===== src/rtl/game_pkg.sv =====
// Shared encodings and widths for the level controller and its helpers.
package game_pkg;

    localparam int unsigned LEVEL_W       = 4;
    localparam int unsigned TIME_W        = 11;
    localparam int unsigned PAUSE_W       = 8;
    localparam int unsigned MAX_LEVEL_DEF = 9;

    typedef enum logic [2:0] {
        StIdle  = 3'd0,
        StPlay  = 3'd1,
        StPause = 3'd2,
        StWin   = 3'd3,
        StLose  = 3'd4
    } game_state_e;

endpackage


===== src/rtl/vsync_edge.sv =====
// Rising-edge detector on v_sync_in; frame_tick is a registered one-cycle pulse.
module vsync_edge (
    input  logic clk,
    input  logic rst,
    input  logic v_sync_in,
    output logic frame_tick
);

    logic vs_prev_q;
    logic tick_q;

    always_ff @(posedge clk or posedge rst) begin
        if (rst) begin
            vs_prev_q <= 1'b0;
            tick_q    <= 1'b0;
        end else begin
            vs_prev_q <= v_sync_in;
            tick_q    <= v_sync_in & ~vs_prev_q;
        end
    end

    assign frame_tick = tick_q;

endmodule


===== src/rtl/game_level_ctrl.sv =====
// Level sequencing FSM: per-level frame timer, inter-level pause, win/lose handling.
module game_level_ctrl
    import game_pkg::*;
#(
    parameter int unsigned FRAME_LIMIT  = 1800,
    parameter int unsigned PAUSE_FRAMES = 120,
    parameter int unsigned MAX_LEVEL    = MAX_LEVEL_DEF
) (
    input  logic               clk,
    input  logic               rst,
    input  logic               v_sync_in,
    input  logic               start,
    input  logic               level_done,
    input  logic               fail,
    output logic [LEVEL_W-1:0] level,
    output logic [TIME_W-1:0]  time_left,
    output logic               playing,
    output logic               frame_tick,
    output logic               game_over,
    output logic               game_won
);

    localparam logic [TIME_W-1:0]  FrameLimit  = TIME_W'(FRAME_LIMIT);
    localparam logic [PAUSE_W-1:0] PauseFrames = PAUSE_W'(PAUSE_FRAMES);
    localparam logic [LEVEL_W-1:0] MaxLevel    = LEVEL_W'(MAX_LEVEL);
    localparam logic [LEVEL_W-1:0] FirstLevel  = LEVEL_W'(1);

    game_state_e        state_q, state_d;
    logic [LEVEL_W-1:0] level_q, level_d;
    logic [TIME_W-1:0]  time_q, time_d;
    logic [PAUSE_W-1:0] pause_q, pause_d;
    logic               playing_q, game_over_q, game_won_q;
    logic               tick;

    vsync_edge u_vsync_edge (
        .clk        (clk),
        .rst        (rst),
        .v_sync_in  (v_sync_in),
        .frame_tick (tick)
    );

    always_comb begin
        state_d = state_q;
        level_d = level_q;
        time_d  = time_q;
        pause_d = pause_q;
        case (state_q)
            StIdle: begin
                level_d = FirstLevel;
                time_d  = FrameLimit;
                pause_d = '0;
                if (start) begin
                    state_d = StPlay;
                end
            end
            StPlay: begin
                // fail outranks level_done, which outranks the frame countdown
                if (fail) begin
                    state_d = StLose;
                end else if (level_done) begin
                    if (level_q < MaxLevel) begin
                        state_d = StPause;
                        level_d = level_q + FirstLevel;
                        pause_d = PauseFrames;
                    end else begin
                        state_d = StWin;
                    end
                end else if (tick) begin
                    if (time_q <= TIME_W'(1)) begin
                        time_d  = '0;
                        state_d = StLose;
                    end else begin
                        time_d = time_q - TIME_W'(1);
                    end
                end
            end
            StPause: begin
                if (pause_q == '0) begin
                    state_d = StPlay;
                    time_d  = FrameLimit;
                end else if (tick) begin
                    if (pause_q == PAUSE_W'(1)) begin
                        pause_d = '0;
                        state_d = StPlay;
                        time_d  = FrameLimit;
                    end else begin
                        pause_d = pause_q - PAUSE_W'(1);
                    end
                end
            end
            StWin, StLose: begin
                if (start) begin
                    state_d = StPlay;
                    level_d = FirstLevel;
                    time_d  = FrameLimit;
                end
            end
            default: begin
                state_d = StIdle;
                level_d = FirstLevel;
                time_d  = FrameLimit;
                pause_d = '0;
            end
        endcase
    end

    always_ff @(posedge clk or posedge rst) begin
        if (rst) begin
            state_q     <= StIdle;
            level_q     <= FirstLevel;
            time_q      <= FrameLimit;
            pause_q     <= '0;
            playing_q   <= 1'b0;
            game_over_q <= 1'b0;
            game_won_q  <= 1'b0;
        end else begin
            state_q     <= state_d;
            level_q     <= level_d;
            time_q      <= time_d;
            pause_q     <= pause_d;
            playing_q   <= (state_d == StPlay);
            game_over_q <= (state_d == StLose);
            game_won_q  <= (state_d == StWin);
        end
    end

    assign level      = level_q;
    assign time_left  = time_q;
    assign playing    = playing_q;
    assign frame_tick = tick;
    assign game_over  = game_over_q;
    assign game_won   = game_won_q;

endmodule


===== config.mk =====
export PLATFORM = ihp-sg13g2
export DESIGN_NAME = game_level_ctrl
export DESIGN_NICKNAME = d
export VERILOG_FILES = /design/src/rtl/game_pkg.sv /design/src/rtl/vsync_edge.sv /design/src/rtl/game_level_ctrl.sv
export SDC_FILE = /design/constraint.sdc
export NUM_CORES = 1
export LEC_CHECK = 0
export BUFFER_PORTS_ARGS = -buffer_cell sg13g2_buf_2
export CELL_PAD_IN_SITES_DETAIL_PLACEMENT = 1
export CELL_PAD_IN_SITES_GLOBAL_PLACEMENT = 1
export CORE_ASPECT_RATIO = 1.5
export CORE_MARGIN = 17
export CORE_UTILIZATION = 40
export CTS_CLUSTER_DIAMETER = 150
export DETAILED_ROUTE_END_ITERATION = 12
export PLACE_DENSITY_LB_ADDON = 0.1
export SLEW_MARGIN = 5
export SYNTH_ARGS = -nofsm -noshare
export SYNTH_HDL_FRONTEND = slang
export SYNTH_SLANG_ARGS = --single-unit
export TNS_END_PERCENT = 50

===== constraint.sdc =====
create_clock -name clk -period 1.8 [get_ports clk]
set_input_delay 0.18 -clock clk [delete_from_list [all_inputs] [get_ports clk]]
set_output_delay 0.18 -clock clk [all_outputs]
set_load 0.005 [all_outputs]

# --- Word level (Yosys, flattened, before mapping) ---
# Cells that the tools add are included.
word_totals:
  reg_bits: 31
classes:
  addsub: 3
  magnitude_cmp: 2
  n_eq_ne: 18
  mux: 31
  bitwise_logic: 4
  reduce_logical: 7
ops:
  columns: ["op", "count"]
  rows:
  - ["$mux 11", 8]
  - ["$mux 8", 6]
  - ["$pmux 11 s3", 1]
  - ["$mux 3", 8]
  - ["$pmux 8 s3", 1]
  - ["$mux 4", 4]
  - ["$ne 2x2->1 const B", 6]
  - ["$pmux 4 s3", 1]
  - ["$reduce_and 6->1", 2]
  - ["$le 11x1->1 const B", 1]
  - ["$sub 11x1->11 const B", 1]
  - ["$eq 3x2->1 const B", 3]
  - ["$pmux 3 s3", 1]
  - ["$eq 8x1->1 const B", 1]
  - ["$logic_not 8->1", 1]
  - ["$sub 8x1->8 const B", 1]
  - ["$eq 3x1->1 const B", 2]
  - ["$eq 3x3->1 const B", 2]
  - ["$reduce_and 5->1", 1]
  - ["$add 4x1->4 const B", 1]
  - ["$lt 4x4->1 const B", 1]
  - ["$ne 2x1->1 const B", 2]
  - ["$logic_not 3->1", 1]
  - ["$ne 3x2->1 const B", 1]
  - ["other kinds (6)", 8]

# --- Longest topological paths before layout ---
# Gate-level depths: netlist of run 1.
depth:
  ltp_word: 7
  depth_mapped: 7
  mapped_depth_nobuf: 6

# --- By module ---
# A second synthesis of run 1 with hierarchy kept.
unflattened:
  cells_unflattened: 201
  area_unflattened_um2: 3026.3
modules_own_cells:
  columns: ["mod", "instances", "cells_per_inst", "area_each_um2", "seq_area_each_um2"]
  rows:
  - ["game_level_ctrl", 1, 197, 2910.1, 1371.7]
  - ["vsync_edge", 1, 4, 116.1, 98.0]

# --- Worst setup path after synthesis of run 1 ---
# OpenSTA, ideal clock, no wires.
synth_path:
  path_kind: "register to register"
  startpoint: "register pause_q[4]"
  endpoint: "register time_q[8] (netlist: time_left[8])"
  setup_ns: 0.129
  arrival_time_ns: 1.073
  path_slack_ns: 0.598
  path_stages_with_launch: 7
  synth_period_minus_slack_ns: 1.202
  cell_sequence: "dfrbpq_1 -> nor4_2 -> nand4_1 -> a22oi_1 -> buf_4 -> nand4_1 -> a22oi_1"
synth_between:
  elab_chain_len: 3
  word_cells_on_any_way: 7
synth_rtl:
  columns: ["item", "line", "text"]
  rows:
  - ["start: declaration", "game_level_ctrl.sv:31", "logic [PAUSE_W-1:0] pause_q, pause_d;"]
  - ["start signal: assignment", "game_level_ctrl.sv:120", "pause_q <= pause_d;"]
  - ["$eq 8x1->1 / $logic_not 8->1 (equally long branches)", "game_level_ctrl.sv:82, game_level_ctrl.sv:78", null]
  - ["$ne 3x3->1 (no line), or another cell as far along", null, null]
  - ["$reduce_and 6->1 (no line) / $pmux 11 s3 (equally long branches)", null, null]
  - ["end signal: assignment", "game_level_ctrl.sv:111", "time_q <= FrameLimit;"]
  - ["end signal: assignment", "game_level_ctrl.sv:119", "time_q <= time_d;"]
  - ["end: declaration", "game_level_ctrl.sv:30", "logic [TIME_W-1:0] time_q, time_d;"]
# Several ways; a longest one is shown, not always the timed one.
# A chain may end at the register's enable or synchronous reset.

# --- Worst setup path after layout of run 1 ---
layout_path:
  startpoint: "register time_q[1] (netlist: time_left[1])"
  endpoint: "register time_q[1] (netlist: time_left[1])"
layout_between:
  elab_chain_len: 6
  word_cells_on_any_way: 7
layout_rtl:
  columns: ["item", "line", "text"]
  rows:
  - ["$sub 11x1->11 / $le 11x1->1 (equally long branches)", "game_level_ctrl.sv:73, game_level_ctrl.sv:69", null]
  - ["$mux 11 *", "game_level_ctrl.sv:69", "if (time_q <= TIME_W'(1)) begin"]
  - ["$mux 11 *", "game_level_ctrl.sv:68", "end else if (tick) begin"]
  - ["$mux 11 *", "game_level_ctrl.sv:60", "end else if (level_done) begin"]
  - ["$mux 11 *", "game_level_ctrl.sv:58", "if (fail) begin"]
  - ["$pmux 11 s3 *", "game_level_ctrl.sv:47", "case (state_q)"]
# Every way passes the cells marked *; elsewhere a longest branch is shown, timed or not. The select of a mux whose other input is x is not followed.

==> run_results.csv, run 1 <==
group,metric,value,unit
run_status,outcome,"finished, final reports clean",
power,power.internal,1940,uW
layout,layout-drive-gt1-share,15.67,%
synthesis,syn_avg_cell_area,14.82,um2
synthesis,yosys_most_used_dff,"sg13g2_dfrbpq_1",
sta,totalNegativeSetupSlack,0,ns
sta,report.final.hold_viol_count,0,
route,routed_wire_length_per_instance,28.60,um
sta,relSlewSlack,85.54,%
setup_path,crit_end,"time_left[1]$_DFFE_PP0P_",
setup_path,worstSetupPathType,"reg -> reg",
synthesis,synth-warning-count,1,
sta,pins_over_their_fanout_limit,0,
placed_design,placedInstanceArea,0.003567,mm2
grt,vias_in_the_first_global_route,1940,
clock_tree,numCtsBuffers,9,
clock_tree,worst_skew_pair.late_latency,0.23,ns
grt,grt_overflow,0,
synthesis,synth_seq_cells,30,
clock_tree,tritoncts_num_sinks,30,
sta,post-route-min-period,1.544,ns
route,vias_per_cell,6.832,
power,peakVddDrop,6.560,mV
sta,worstMarginPinSlew,0.3625,ns
synthesis,ys_seq_area_share,44.46,%
setup_path,setup.reg_to_reg.worst_slack,0.26,ns
clock_tree,cts_root_buf,"sg13g2_buf_4",
route,detail_route.wirelength.metal2,4435,um
power,switching_share,38.17,%
power,p_per_area,846.0,mW/mm2
floorplanning,floorplan.die_area,0.01573,mm2
setup_path,timing.reg2reg.worst_path_depth,6,
setup_path,setup.worst_path.start,"time_left[1]$_DFFE_PP0P_",
route,routed-via-count,1831,
layout,mostFrequentLayoutCell,"sg13g2_dfrbpq_1",
floorplanning,starting_density_of_the_core,42.25,%
synthesis,synth_cell_types,31,
clock_tree,cts-resized-gates,0,
sta,final_critical_path_setup_slack,0.2559,ns
floorplanning,num_rows,28,
setup_path,worstReg2RegEnd,"time_left[1]$_DFFE_PP0P_",
sta,clock_skew,0.005435,ns
power,combinationalPowerShare,44.3,%
route,drt_pre_antenna_iters,4,
synthesis,synth_area_leaders,"sg13g2_dfrbpq_1 (44%), sg13g2_o21ai_1 (6.6%), sg13g2_nor2_1 (4.6%)",
grt,largest_net_degree_at_the_start_of_global_routing,9,
clock_tree,cts_hold_repair.buffers,0,
layout,final_cell_mix,"sg13g2_dfrbpq_1 (30), sg13g2_inv_1 (26), sg13g2_buf_2 (26)",
setup_path,worstReg2RegStart,"time_left[1]$_DFFE_PP0P_",
clock_tree,max_h_tree_level,3,
grt,grt_first_pass_wirelength,12520,um
synthesis,postSynthNetCount,229,
route,drt.antenna.violating_nets,0,
power,cellLeakagePower,0.2473,uW
sta,finalSetupViolCount,0,
layout,fillerInstances,569,
placed_design,dpl_hpwl,5911,um
synthesis,synth_largest_type_area_fraction,44.46,%
setup_path,start_kind,"flip-flop",
placed_design,gpl.final_weighted_congestion,0.4729,
sta,period_share,85.79,%
clock_tree,cts_tree,"built",
synthesis,synthesis.instances,223,
synthesis,netlist_area,0.003306,mm2
layout,sequential_cell_area,0.001470,mm2
layout,finish.net_count,274,
floorplanning,top_level_ports,25,
layout,flow.area_growth_from_synthesis,12.18,%
grt,grt_antenna_before_repair,0,
route,metal4RoutedLength,204,um
synthesis,netlist.top_cell.by_area,"sg13g2_dfrbpq_1",
route,metal3RoutedLength,3024,um
setup_path,kind_of_capture_point_of_the_worst_setup_path,"flip-flop",
placed_design,buffer_ports.inserted,24,
run,max_cap_viol_count,0,
floorplanning,die_x,108.2,um
setup_path,critPathRequiredTime,1.91,ns
hold_path,hold_path.class,"in -> reg",
power,power_switching,1198,uW
layout,postLayoutCellArea,0.003709,mm2
route,post-route-drc-count,0,
sta,grt_setup_unrepaired,"false",
placed_design,place_ws,0.2658,ns
clock_tree,clk_path_buf_depth,2,
floorplanning,core-area,0.007824,mm2
route,drtIter0Drc,147,
route,routed_wire_length,7664,um
clock_tree,clkSlewWorstSetupHoldPaths,0.04,ns
clock_tree,postCtsSetupBuffers,0,
floorplanning,tapcell.inserted,0,
setup_path,cp_data_arrival_time,1.65,ns
setup_path,critical_path.max_fanout,8,
power,power_frac_clock,11.2,%
floorplanning,die_h,145.3,um
power,pwr-share-seq,44.5,%
sta,max_clock_freq,0.6476,GHz
layout,num_antenna_cells,0,
layout,multi_input_comb_area,0.001629,mm2
grt,grt_use_total,7.235,%
sta,drv_slew,0,
state kept, by name (all words and copies together) (netlist names):
signal                   flops
playing                      1
u_vsync_edge.vs_prev_q       1
time_left                   11
pause_q                      8
level                        4
game_over                    1
u_vsync_edge.frame_tick      1
state_q                      2
game_won                     1
power groups by stage:
stage | Sequential [uW] | Clock (uW) | Combinational [uW]
final | 1400 | 351 | 1390
after global routing | 1430 | 392 | 1580
after CTS | 1400 | 363 | 1390
after detailed placement | 1410 | 0 | 1380
after global placement | 1400 | 0 | 1370
after floorplan | 1360 | 0 | 993
layer usage:
layer,up-vias,share of wire [%],GRT usage (%)
Metal4,0,2.7,0.2732
Metal5,-,0,0
Metal1,920,-,-
Metal2,885,58,20.31
Metal3,26,39,9.850
area by class of cell:
type	count	area share, %
sequential	30	39.63
timing repair buffer	40	9.100
inverter	24	3.523
clock inverter	2	0.2935
clock buffer	9	3.523
multi-input combinational	163	43.93
critical path: stages, from the launching register on:
cell and delay, ns:
sg13g2_dfrbpq_1 0.22, sg13g2_nand3b_1 0.16, sg13g2_nor4_2 0.27, sg13g2_a21oi_1 0.35, sg13g2_buf_1 0.18, sg13g2_a221oi_1 0.17, sg13g2_o21ai_1 0.08
stage by stage:
step	hold slack (ns)	cells	total power, uW	utilization, %
finish	0.04556	268	3138	47.40
global route	0.02063	268	3398	47.40
CTS	0.03310	268	3150	47.40
detailed placement	0.2210	257	2783	45.59
global placement	0.2171	257	2775	45.59
floorplan	0.2122	223	2351	-
worst min-delay path by stage:
stage / from / cells past startpoint / slack (ns) / to
after floorplan: v_sync_in / 0 / 0.21 / u_vsync_edge.vs_prev_q$_DFF_PP0_
after global placement: u_vsync_edge.vs_prev_q$_DFF_PP0_ / 1 / 0.22 / u_vsync_edge.frame_tick$_DFF_PP0_
after CTS: v_sync_in / 1 / 0.03 / u_vsync_edge.vs_prev_q$_DFF_PP0_
after global routing: v_sync_in / 1 / 0.02 / u_vsync_edge.vs_prev_q$_DFF_PP0_
after detailed placement: u_vsync_edge.vs_prev_q$_DFF_PP0_ / 1 / 0.22 / u_vsync_edge.frame_tick$_DFF_PP0_
final: v_sync_in / 1 / 0.05 / u_vsync_edge.vs_prev_q$_DFF_PP0_
synthesized netlist by cell type, types with 8 or more instances:
master,number
sg13g2_a21oi_1,10
sg13g2_a221oi_1,8
sg13g2_a22oi_1,8
sg13g2_dfrbpq_1,30
sg13g2_inv_1,24
sg13g2_nand2_1,9
sg13g2_nand3_1,15
sg13g2_nand4_1,13
sg13g2_nor2_1,21
sg13g2_nor3_1,8
sg13g2_o21ai_1,24
logic make-up (layout without fill, tap and decap cells):
| kind of cell | count (synthesis) | after routing | share of synthesized area (%) |
|---|---|---|---|
| flops | 30 | 30 | 44.46 |
| mux | 1 | 1 | 0.5489 |
| simple gates | 109 | 109 | 32.11 |
| buf+inv | 30 | 75 | 6.257 |
| compound gates | 53 | 53 | 16.62 |
Power figures use the tool's default switching activity.
==> run 2: changes to the inputs <==
--- a/config.mk
+++ b/config.mk
@@ -17,5 +17,6 @@
 export SLEW_MARGIN = 5
 export SYNTH_ARGS = -nofsm -noshare
 export SYNTH_HDL_FRONTEND = slang
+export SYNTH_HIERARCHICAL = 1
 export SYNTH_SLANG_ARGS = --single-unit
 export TNS_END_PERCENT = 50
==> constraint.sdc (replaced) <==
create_clock -name clk -period 1.8 [get_ports clk]
set_input_delay 0.36 -clock clk [delete_from_list [all_inputs] [get_ports clk]]
set_output_delay 0.36 -clock clk [all_outputs]
set_load 0.02 [all_outputs]
==> run 2 against run 1 <==
Against the previous run: power is 13% lower; synthesized area decreased by 8.5%; combinational power down 23%; sequential share of layout area rose by 3.6 points; clock skew is 0.00069 ns higher; clock power is essentially flat; global-route usage down 0.62 points; fmax is 13% higher; utilization down 0.19 points; largest power group unchanged; worst setup slack improved by 0.18 ns; worst hold slack better by 0.19 ns; design area is 8.3% lower; critical endpoint is now time_left[4]$_DFFE_PP0P_.
==> run_results.csv, run 2 <==
group,metric,value,unit
grt,grt_antenna_before_repair,0,
layout,mostFrequentLayoutCell,"sg13g2_o21ai_1",
placed_design,gpl.final_weighted_congestion,0.4891,
clock_tree,cts_tree,"built",
floorplanning,top_level_ports,25,
clock_tree,clkSlewWorstSetupHoldPaths,0.04,ns
clock_tree,postCtsSetupBuffers,0,
clock_tree,numCtsBuffers,9,
route,drtIter0Drc,97,
floorplanning,die_x,105.0,um
layout,flow.area_growth_from_synthesis,12.35,%
grt,grt_use_total,6.619,%
synthesis,ys_seq_area_share,48.56,%
layout,max_reg_flops,11,
sta,totalNegativeSetupSlack,0,ns
layout,postLayoutCoreUtil,47.22,%
clock_tree,cts_root_buf,"sg13g2_buf_4",
clock_tree,max_h_tree_level,3,
hold_path,hold_path.class,"in -> reg",
sta,clock_skew,0.006126,ns
power,power_switching,958.5,uW
power,power.total,2744,uW
sta,finalSetupViolCount,0,
power,cellLeakagePower,0.2280,uW
sta,drv_slew,0,
placed_design,buffer_ports.inserted,24,
clock_tree,clk_path_buf_depth,2,
power,p_per_area,806.9,mW/mm2
setup_path,start_kind,"flip-flop",
layout,final_cell_mix,"sg13g2_o21ai_1 (32), sg13g2_dfrbpq_1 (30), sg13g2_buf_2 (25)",
clock_tree,worst_skew_pair.late_latency,0.22,ns
layout,layout-drive-gt1-share,16.67,%
power,pwr-share-seq,48.2,%
power,peakVddDrop,5.719,mV
grt,grt_overflow,0,
power,switching_share,34.94,%
layout,fillerInstances,516,
placed_design,dpl_hpwl,5069,um
setup_path,critical_path.n_buffers_inverters,1,
synthesis,synth_area_leaders,"sg13g2_dfrbpq_1 (49%), sg13g2_o21ai_1 (9.6%), sg13g2_a21oi_1 (5.4%)",
floorplanning,floorplan.die_area,0.01476,mm2
synthesis,netlist_top_cells_count,"sg13g2_o21ai_1 (32), sg13g2_dfrbpq_1 (30), sg13g2_inv_1 (19)",
route,vias_per_cell,6.308,
setup_path,critPathTopFamily,"simple AND/OR/NAND/NOR gates",
clock_tree,tritoncts_num_sinks,30,
setup_path,cp_data_arrival_time,1.44,ns
power,power.internal,1785,uW
floorplanning,starting_density_of_the_core,42.03,%
sta,whs,0.2371,ns
layout,num_antenna_cells,0,
synthesis,syn_avg_cell_area,15.06,um2
route,drt_pre_antenna_iters,4,
route,drt.antenna.violating_nets,0,
floorplanning,num_rows,27,
sta,grt_setup_unrepaired,"false",
sta,worstMarginPinSlew,0.4658,ns
synthesis,synthesis.instances,201,
synthesis,netlist_area,0.003026,mm2
setup_path,cp_cell_sequence,"inv_1, and2_1, a221oi_1, nor2b_2, nand2_2, o21ai_1",
run,max_cap_viol_count,0,
power,power_frac_clock,12.8,%
floorplanning,die_h,140.5,um
setup_path,crit_path_max_incr_delay,0.26,ns
floorplanning,tapcell.inserted,0,
synthesis,yosysMostFrequentCell,"sg13g2_o21ai_1",
setup_path,critical_path.max_fanout,8,
synthesis,synth-warning-count,4,
sta,post-route-min-period,1.362,ns
grt,grt_first_pass_wirelength,10500,um
setup_path,cpMaxStageDelayCell,"sg13g2_nor2b_2",
sta,pins_over_their_fanout_limit,0,
sta,relSlewSlack,81.42,%
setup_path,worstSetupPathType,"reg -> reg",
synthesis,postSynthNetCount,207,
power,combinationalPowerShare,39.0,%
floorplanning,core-area,0.007201,mm2
synthesis,synth_largest_type_area_fraction,48.56,%
route,routed-via-count,1514,
run_status,outcome,"finished, final reports clean",
synthesis,synth_cell_types,28,
synthesis,yosys_most_used_dff,"sg13g2_dfrbpq_1",
grt,largest_net_degree_at_the_start_of_global_routing,9,
clock_tree,cts-resized-gates,0,
setup_path,kind_of_capture_point_of_the_worst_setup_path,"flip-flop",
synthesis,synth_seq_cells,30,
route,routed_wire_length_per_instance,26.56,um
sta,period_share,75.64,%
grt,vias_in_the_first_global_route,1632,
route,routed_wire_length,6374,um
sta,max_clock_freq,0.7345,GHz
route,post-route-drc-count,0,
setup_path,critPathRequiredTime,1.88,ns
layout,finish.net_count,246,
sta,report.final.hold_viol_count,0,
synthesis,netlist.top_cell.by_area,"sg13g2_dfrbpq_1",
clock_tree,cts_hold_repair.buffers,0,
[run 2: final cells by class]
type | count | area [um2] | share of cell area (%)
flip-flops and latches | 30 | 1470 | 43.22
multi-input cells | 148 | 1408 | 41.41
repair buffers | 32 | 277.6 | 8.164
clock buffers | 9 | 130.6 | 3.842
inverters | 19 | 103.4 | 3.042
clock inverters | 2 | 10.89 | 0.3202
[run 2: final timing paths]
kind                       cells after the start  slack (ns)                             start                           endpoint
setup / recovery                               6        0.44              state_q[1]$_DFF_PP0_           time_left[4]$_DFFE_PP0P_
hold / removal                                 1        0.24                         v_sync_in   u_vsync_edge/vs_prev_q$_DFF_PP0_
setup reg to reg                               6        0.44              state_q[1]$_DFF_PP0_           time_left[4]$_DFFE_PP0P_
hold reg to reg                                1        0.24  u_vsync_edge/vs_prev_q$_DFF_PP0_  u_vsync_edge/frame_tick$_DFF_PP0_
max in group asynchronous                      4        0.90                               rst               level[1]$_DFFE_PP0P_
min in group asynchronous                      2        0.37                               rst  u_vsync_edge/frame_tick$_DFF_PP0_
[run 2: power by group through the flow]
stage / Sequential [uW] / Clock (uW) / Combinational (uW)
floorplan: 1350 / 0 / 749
global placement: 1330 / 0 / 1030
detailed placement: 1330 / 0 / 1070
CTS: 1320 / 366 / 1070
global route: 1350 / 391 / 1190
finish: 1320 / 351 / 1070
[run 2: kinds of logic (layout without fill, tap and decap cells)]
kind of cell,Yosys count,after routing,synth area share [%]
buffers and inverters,23,62,4.916
AND/OR/NAND/NOR,87,87,26.50
AO/OA/AOI/OAI,58,58,18.22
multiplexers,3,3,1.799
flip-flops,30,30,48.56
[run 2: per-layer routing]
metal / global-route usage (%) / up-vias / wire length (um)
Metal1: - / 791 / -
Metal2: 18.99 / 699 / 3905
Metal3: 8.524 / 24 / 2254
Metal5: 0 / - / 0
Metal4: 0.2273 / 0 / 214
[run 2: worst register-to-register path: stages, from the launching register on]
cell,delay [ns]
sg13g2_dfrbpq_1,0.24
sg13g2_inv_1,0.13
sg13g2_and2_1,0.12
sg13g2_a221oi_1,0.19
sg13g2_nor2b_2,0.26
sg13g2_nand2_2,0.15
sg13g2_o21ai_1,0.13
[run 2: metrics by stage]
step | cell area, um2 | std cells | setup slack, ns
finish | 3400 | 240 | 0.4384
global route | 3400 | 240 | 0.2963
CTS | 3400 | 240 | 0.4503
detailed placement | 3259 | 229 | 0.3717
global placement | 3259 | 229 | 0.4524
floorplan | 3026 | 201 | 0.6154
==> run 3: changes to the inputs <==
==> constraint.sdc (replaced) <==
create_clock -name clk -period 1.41 [get_ports clk]
set_input_delay 0.282 -clock clk [delete_from_list [all_inputs] [get_ports clk]]
set_output_delay 0.282 -clock clk [all_outputs]
set_load 0.02 [all_outputs]
==> run 3 against run 2 <==
Against the previous run: combinational power rose by 34%; worst setup slack got worse by 0.34 ns; global-route usage hardly changed; register-to-register slack got worse by 0.34 ns; clock skew about the same; clock power up 27%; power increased by 30%; utilization grew 1.5 points; critical path type unchanged; sequential power grew 28%; die area unchanged; critical endpoint is now time_left[1]$_DFFE_PP0P_; fmax increased by 3.6%; highest routed layer unchanged; design area is 3.1% higher.
==> run_results.csv, run 3 (synthesis gave the netlist of run 2 again) <==
group,metric,value,unit
run_status,outcome,"finished, final reports clean",
route,routed_wire_length,6344,um
placed_design,buffer_ports.inserted,24,
grt,use_metal3,8.250,%
layout,max_reg_flops,11,
clock_tree,clk_path_buf_depth,2,
grt,global_route_metal2_usage,19.35,%
setup_path,cp_cell_sequence,"nor2b_1, and4_1, a21oi_1, buf_1, and2_1, o21ai_1, o21ai_1",
floorplanning,tapcell.inserted,0,
route,post-route-drc-count,0,
clock_tree,tritoncts_num_sinks,30,
layout,layout-drive-gt1-share,18.07,%
setup_path,critPathRequiredTime,1.51,ns
setup_path,kind_of_capture_point_of_the_worst_setup_path,"flip-flop",
power,power.total,3564,uW
power,cellLeakagePower,0.2209,uW
sta,relSlewSlack,81.15,%
grt,grt-busiest-layer,"Metal2",
grt,grt_overflow,0,
sta,clock_skew,0.005812,ns
layout,finish.net_count,255,
layout,flow.area_growth_from_synthesis,15.83,%
power,switching_share,34.60,%
power,pwr-share-seq,47.3,%
setup_path,cpMaxStageDelayCell,"sg13g2_and4_1",
floorplanning,die_h,140.5,um
layout,num_antenna_cells,0,
setup_path,critPathTopFamily,"simple AND/OR/NAND/NOR gates",
setup_path,worstSetupPathType,"reg -> reg",
grt,grt_first_pass_wirelength,10480,um
clock_tree,worst_skew_pair.late_latency,0.23,ns
route,drtIter0Drc,155,
route,metal3RoutedLength,2141,um
hold_path,hold_path.class,"in -> reg",
power,p_per_area,1017,mW/mm2
route,drt.antenna.violating_nets,0,
power,power.internal,2331,uW
floorplanning,die_x,105.0,um
setup_path,cp_data_arrival_time,1.42,ns
sta,post-route-min-period,1.315,ns
sta,drv_slew,0,
grt,grt.metal4_usage,0.1299,%
power,power_switching,1233,uW
placed_design,dpl_hpwl,5007,um
sta,grt_setup_unrepaired,"true",
layout,postLayoutCellArea,0.003505,mm2
placed_design,placedInstanceArea,0.003333,mm2
route,vias_per_cell,6.120,
placed_design,place_ws,0.1015,ns
layout,final_cell_mix,"sg13g2_o21ai_1 (32), sg13g2_dfrbpq_1 (30), sg13g2_buf_2 (26)",
clock_tree,clkSlewWorstSetupHoldPaths,0.04,ns
run,max_cap_viol_count,0,
setup_path,critical_path.n_buffers_inverters,1,
sta,report.final.hold_viol_count,0,
clock_tree,max_h_tree_level,3,
placed_design,gpl.final_weighted_congestion,0.4887,
sta,totalNegativeSetupSlack,0,ns
route,routed-via-count,1524,
grt,largest_net_degree_at_the_start_of_global_routing,9,
floorplanning,floorplan.die_area,0.01476,mm2
route,detail_route.wirelength.metal2,4063,um
grt,grt_antenna_before_repair,0,
route,routed_wire_length_per_instance,25.48,um
grt,grt_use_total,6.598,%
route,metal4RoutedLength,139,um
floorplanning,core-area,0.007201,mm2
power,combinationalPowerShare,40.1,%
floorplanning,starting_density_of_the_core,42.03,%
route,drt_pre_antenna_iters,4,
sta,worstMarginPinSlew,0.4726,ns
setup_path,crit_path_max_incr_delay,0.26,ns
clock_tree,cts_root_buf,"sg13g2_buf_4",
layout,fillerInstances,520,
power,peakVddDrop,4.479,mV
setup_path,start_kind,"flip-flop",
floorplanning,num_rows,27,
power,power_frac_clock,12.5,%
sta,pins_over_their_fanout_limit,0,
sta,final_critical_path_setup_slack,0.09520,ns
sta,finalSetupViolCount,0,
clock_tree,numCtsBuffers,9,
floorplanning,top_level_ports,25,
clock_tree,cts_tree,"built",
grt,vias_in_the_first_global_route,1624,
layout,mostFrequentLayoutCell,"sg13g2_o21ai_1",
sta,period_share,93.25,%
setup_path,setup.reg_to_reg.worst_slack,0.1,ns
setup_path,most_frequent_cell_on_the_critical_path,"sg13g2_o21ai_1",
setup_path,critical_path.max_fanout,7,
sta,max_clock_freq,0.7606,GHz
[run 3: final timing paths]
path / endpoint / depth (start not counted) / from
worst max-delay path: time_left[1]$_DFFE_PP0P_ / 7 / time_left[3]$_DFFE_PP1P_
worst min-delay path: u_vsync_edge/vs_prev_q$_DFF_PP0_ / 1 / v_sync_in
worst max register to register: time_left[1]$_DFFE_PP0P_ / 7 / time_left[3]$_DFFE_PP1P_
worst min register to register: u_vsync_edge/frame_tick$_DFF_PP0_ / 1 / u_vsync_edge/vs_prev_q$_DFF_PP0_
max in group asynchronous: pause_q[6]$_DFFE_PP0P_ / 4 / rst
min in group asynchronous: u_vsync_edge/vs_prev_q$_DFF_PP0_ / 2 / rst
[run 3: cell type report]
class / count / area [um2] / share of cell area (%)
Multi-Input combinational cell: 148 / 1430 / 40.79
Clock buffer: 9 / 130.6 / 3.727
Timing Repair Buffer: 41 / 361.1 / 10.30
Sequential cell: 30 / 1470 / 41.93
Clock inverter: 2 / 10.89 / 0.3106
Inverter: 19 / 103.4 / 2.950
[run 3: routing by layer]
layer	vias to the layer above	part of all wire [%]
Metal5	-	0
Metal1	803	-
Metal3	20	34
Metal4	0	2.2
Metal2	701	64
[run 3: what timing repair did]
item / in CTS / in global routing
setup buffers: 0 / 1
endpoints found under the hold margin: 0 / 0
endpoints found under the setup margin: 0 / 8
hold buffers: 0 / 0
resized for setup: 0 / 4
[run 3: power by group through the flow]
| stage | Combinational (uW) | Sequential (uW) | Clock, uW |
|---|---|---|---|
| after floorplan | 956 | 1720 | 0 |
| after global placement | 1370 | 1690 | 0 |
| after detailed placement | 1400 | 1700 | 0 |
| after CTS | 1410 | 1690 | 460 |
| after global routing | 1600 | 1720 | 501 |
| final | 1430 | 1690 | 446 |
[run 3: per-stage QoR]
step	std cells	util [%]	hold WS (ns)
floorplan	201	-	0.2228
global placement	237	46.28	0.2275
detailed placement	237	46.28	0.2325
CTS	248	48.25	0.1396
global route	249	48.68	0.1270
finish	249	48.68	0.1534
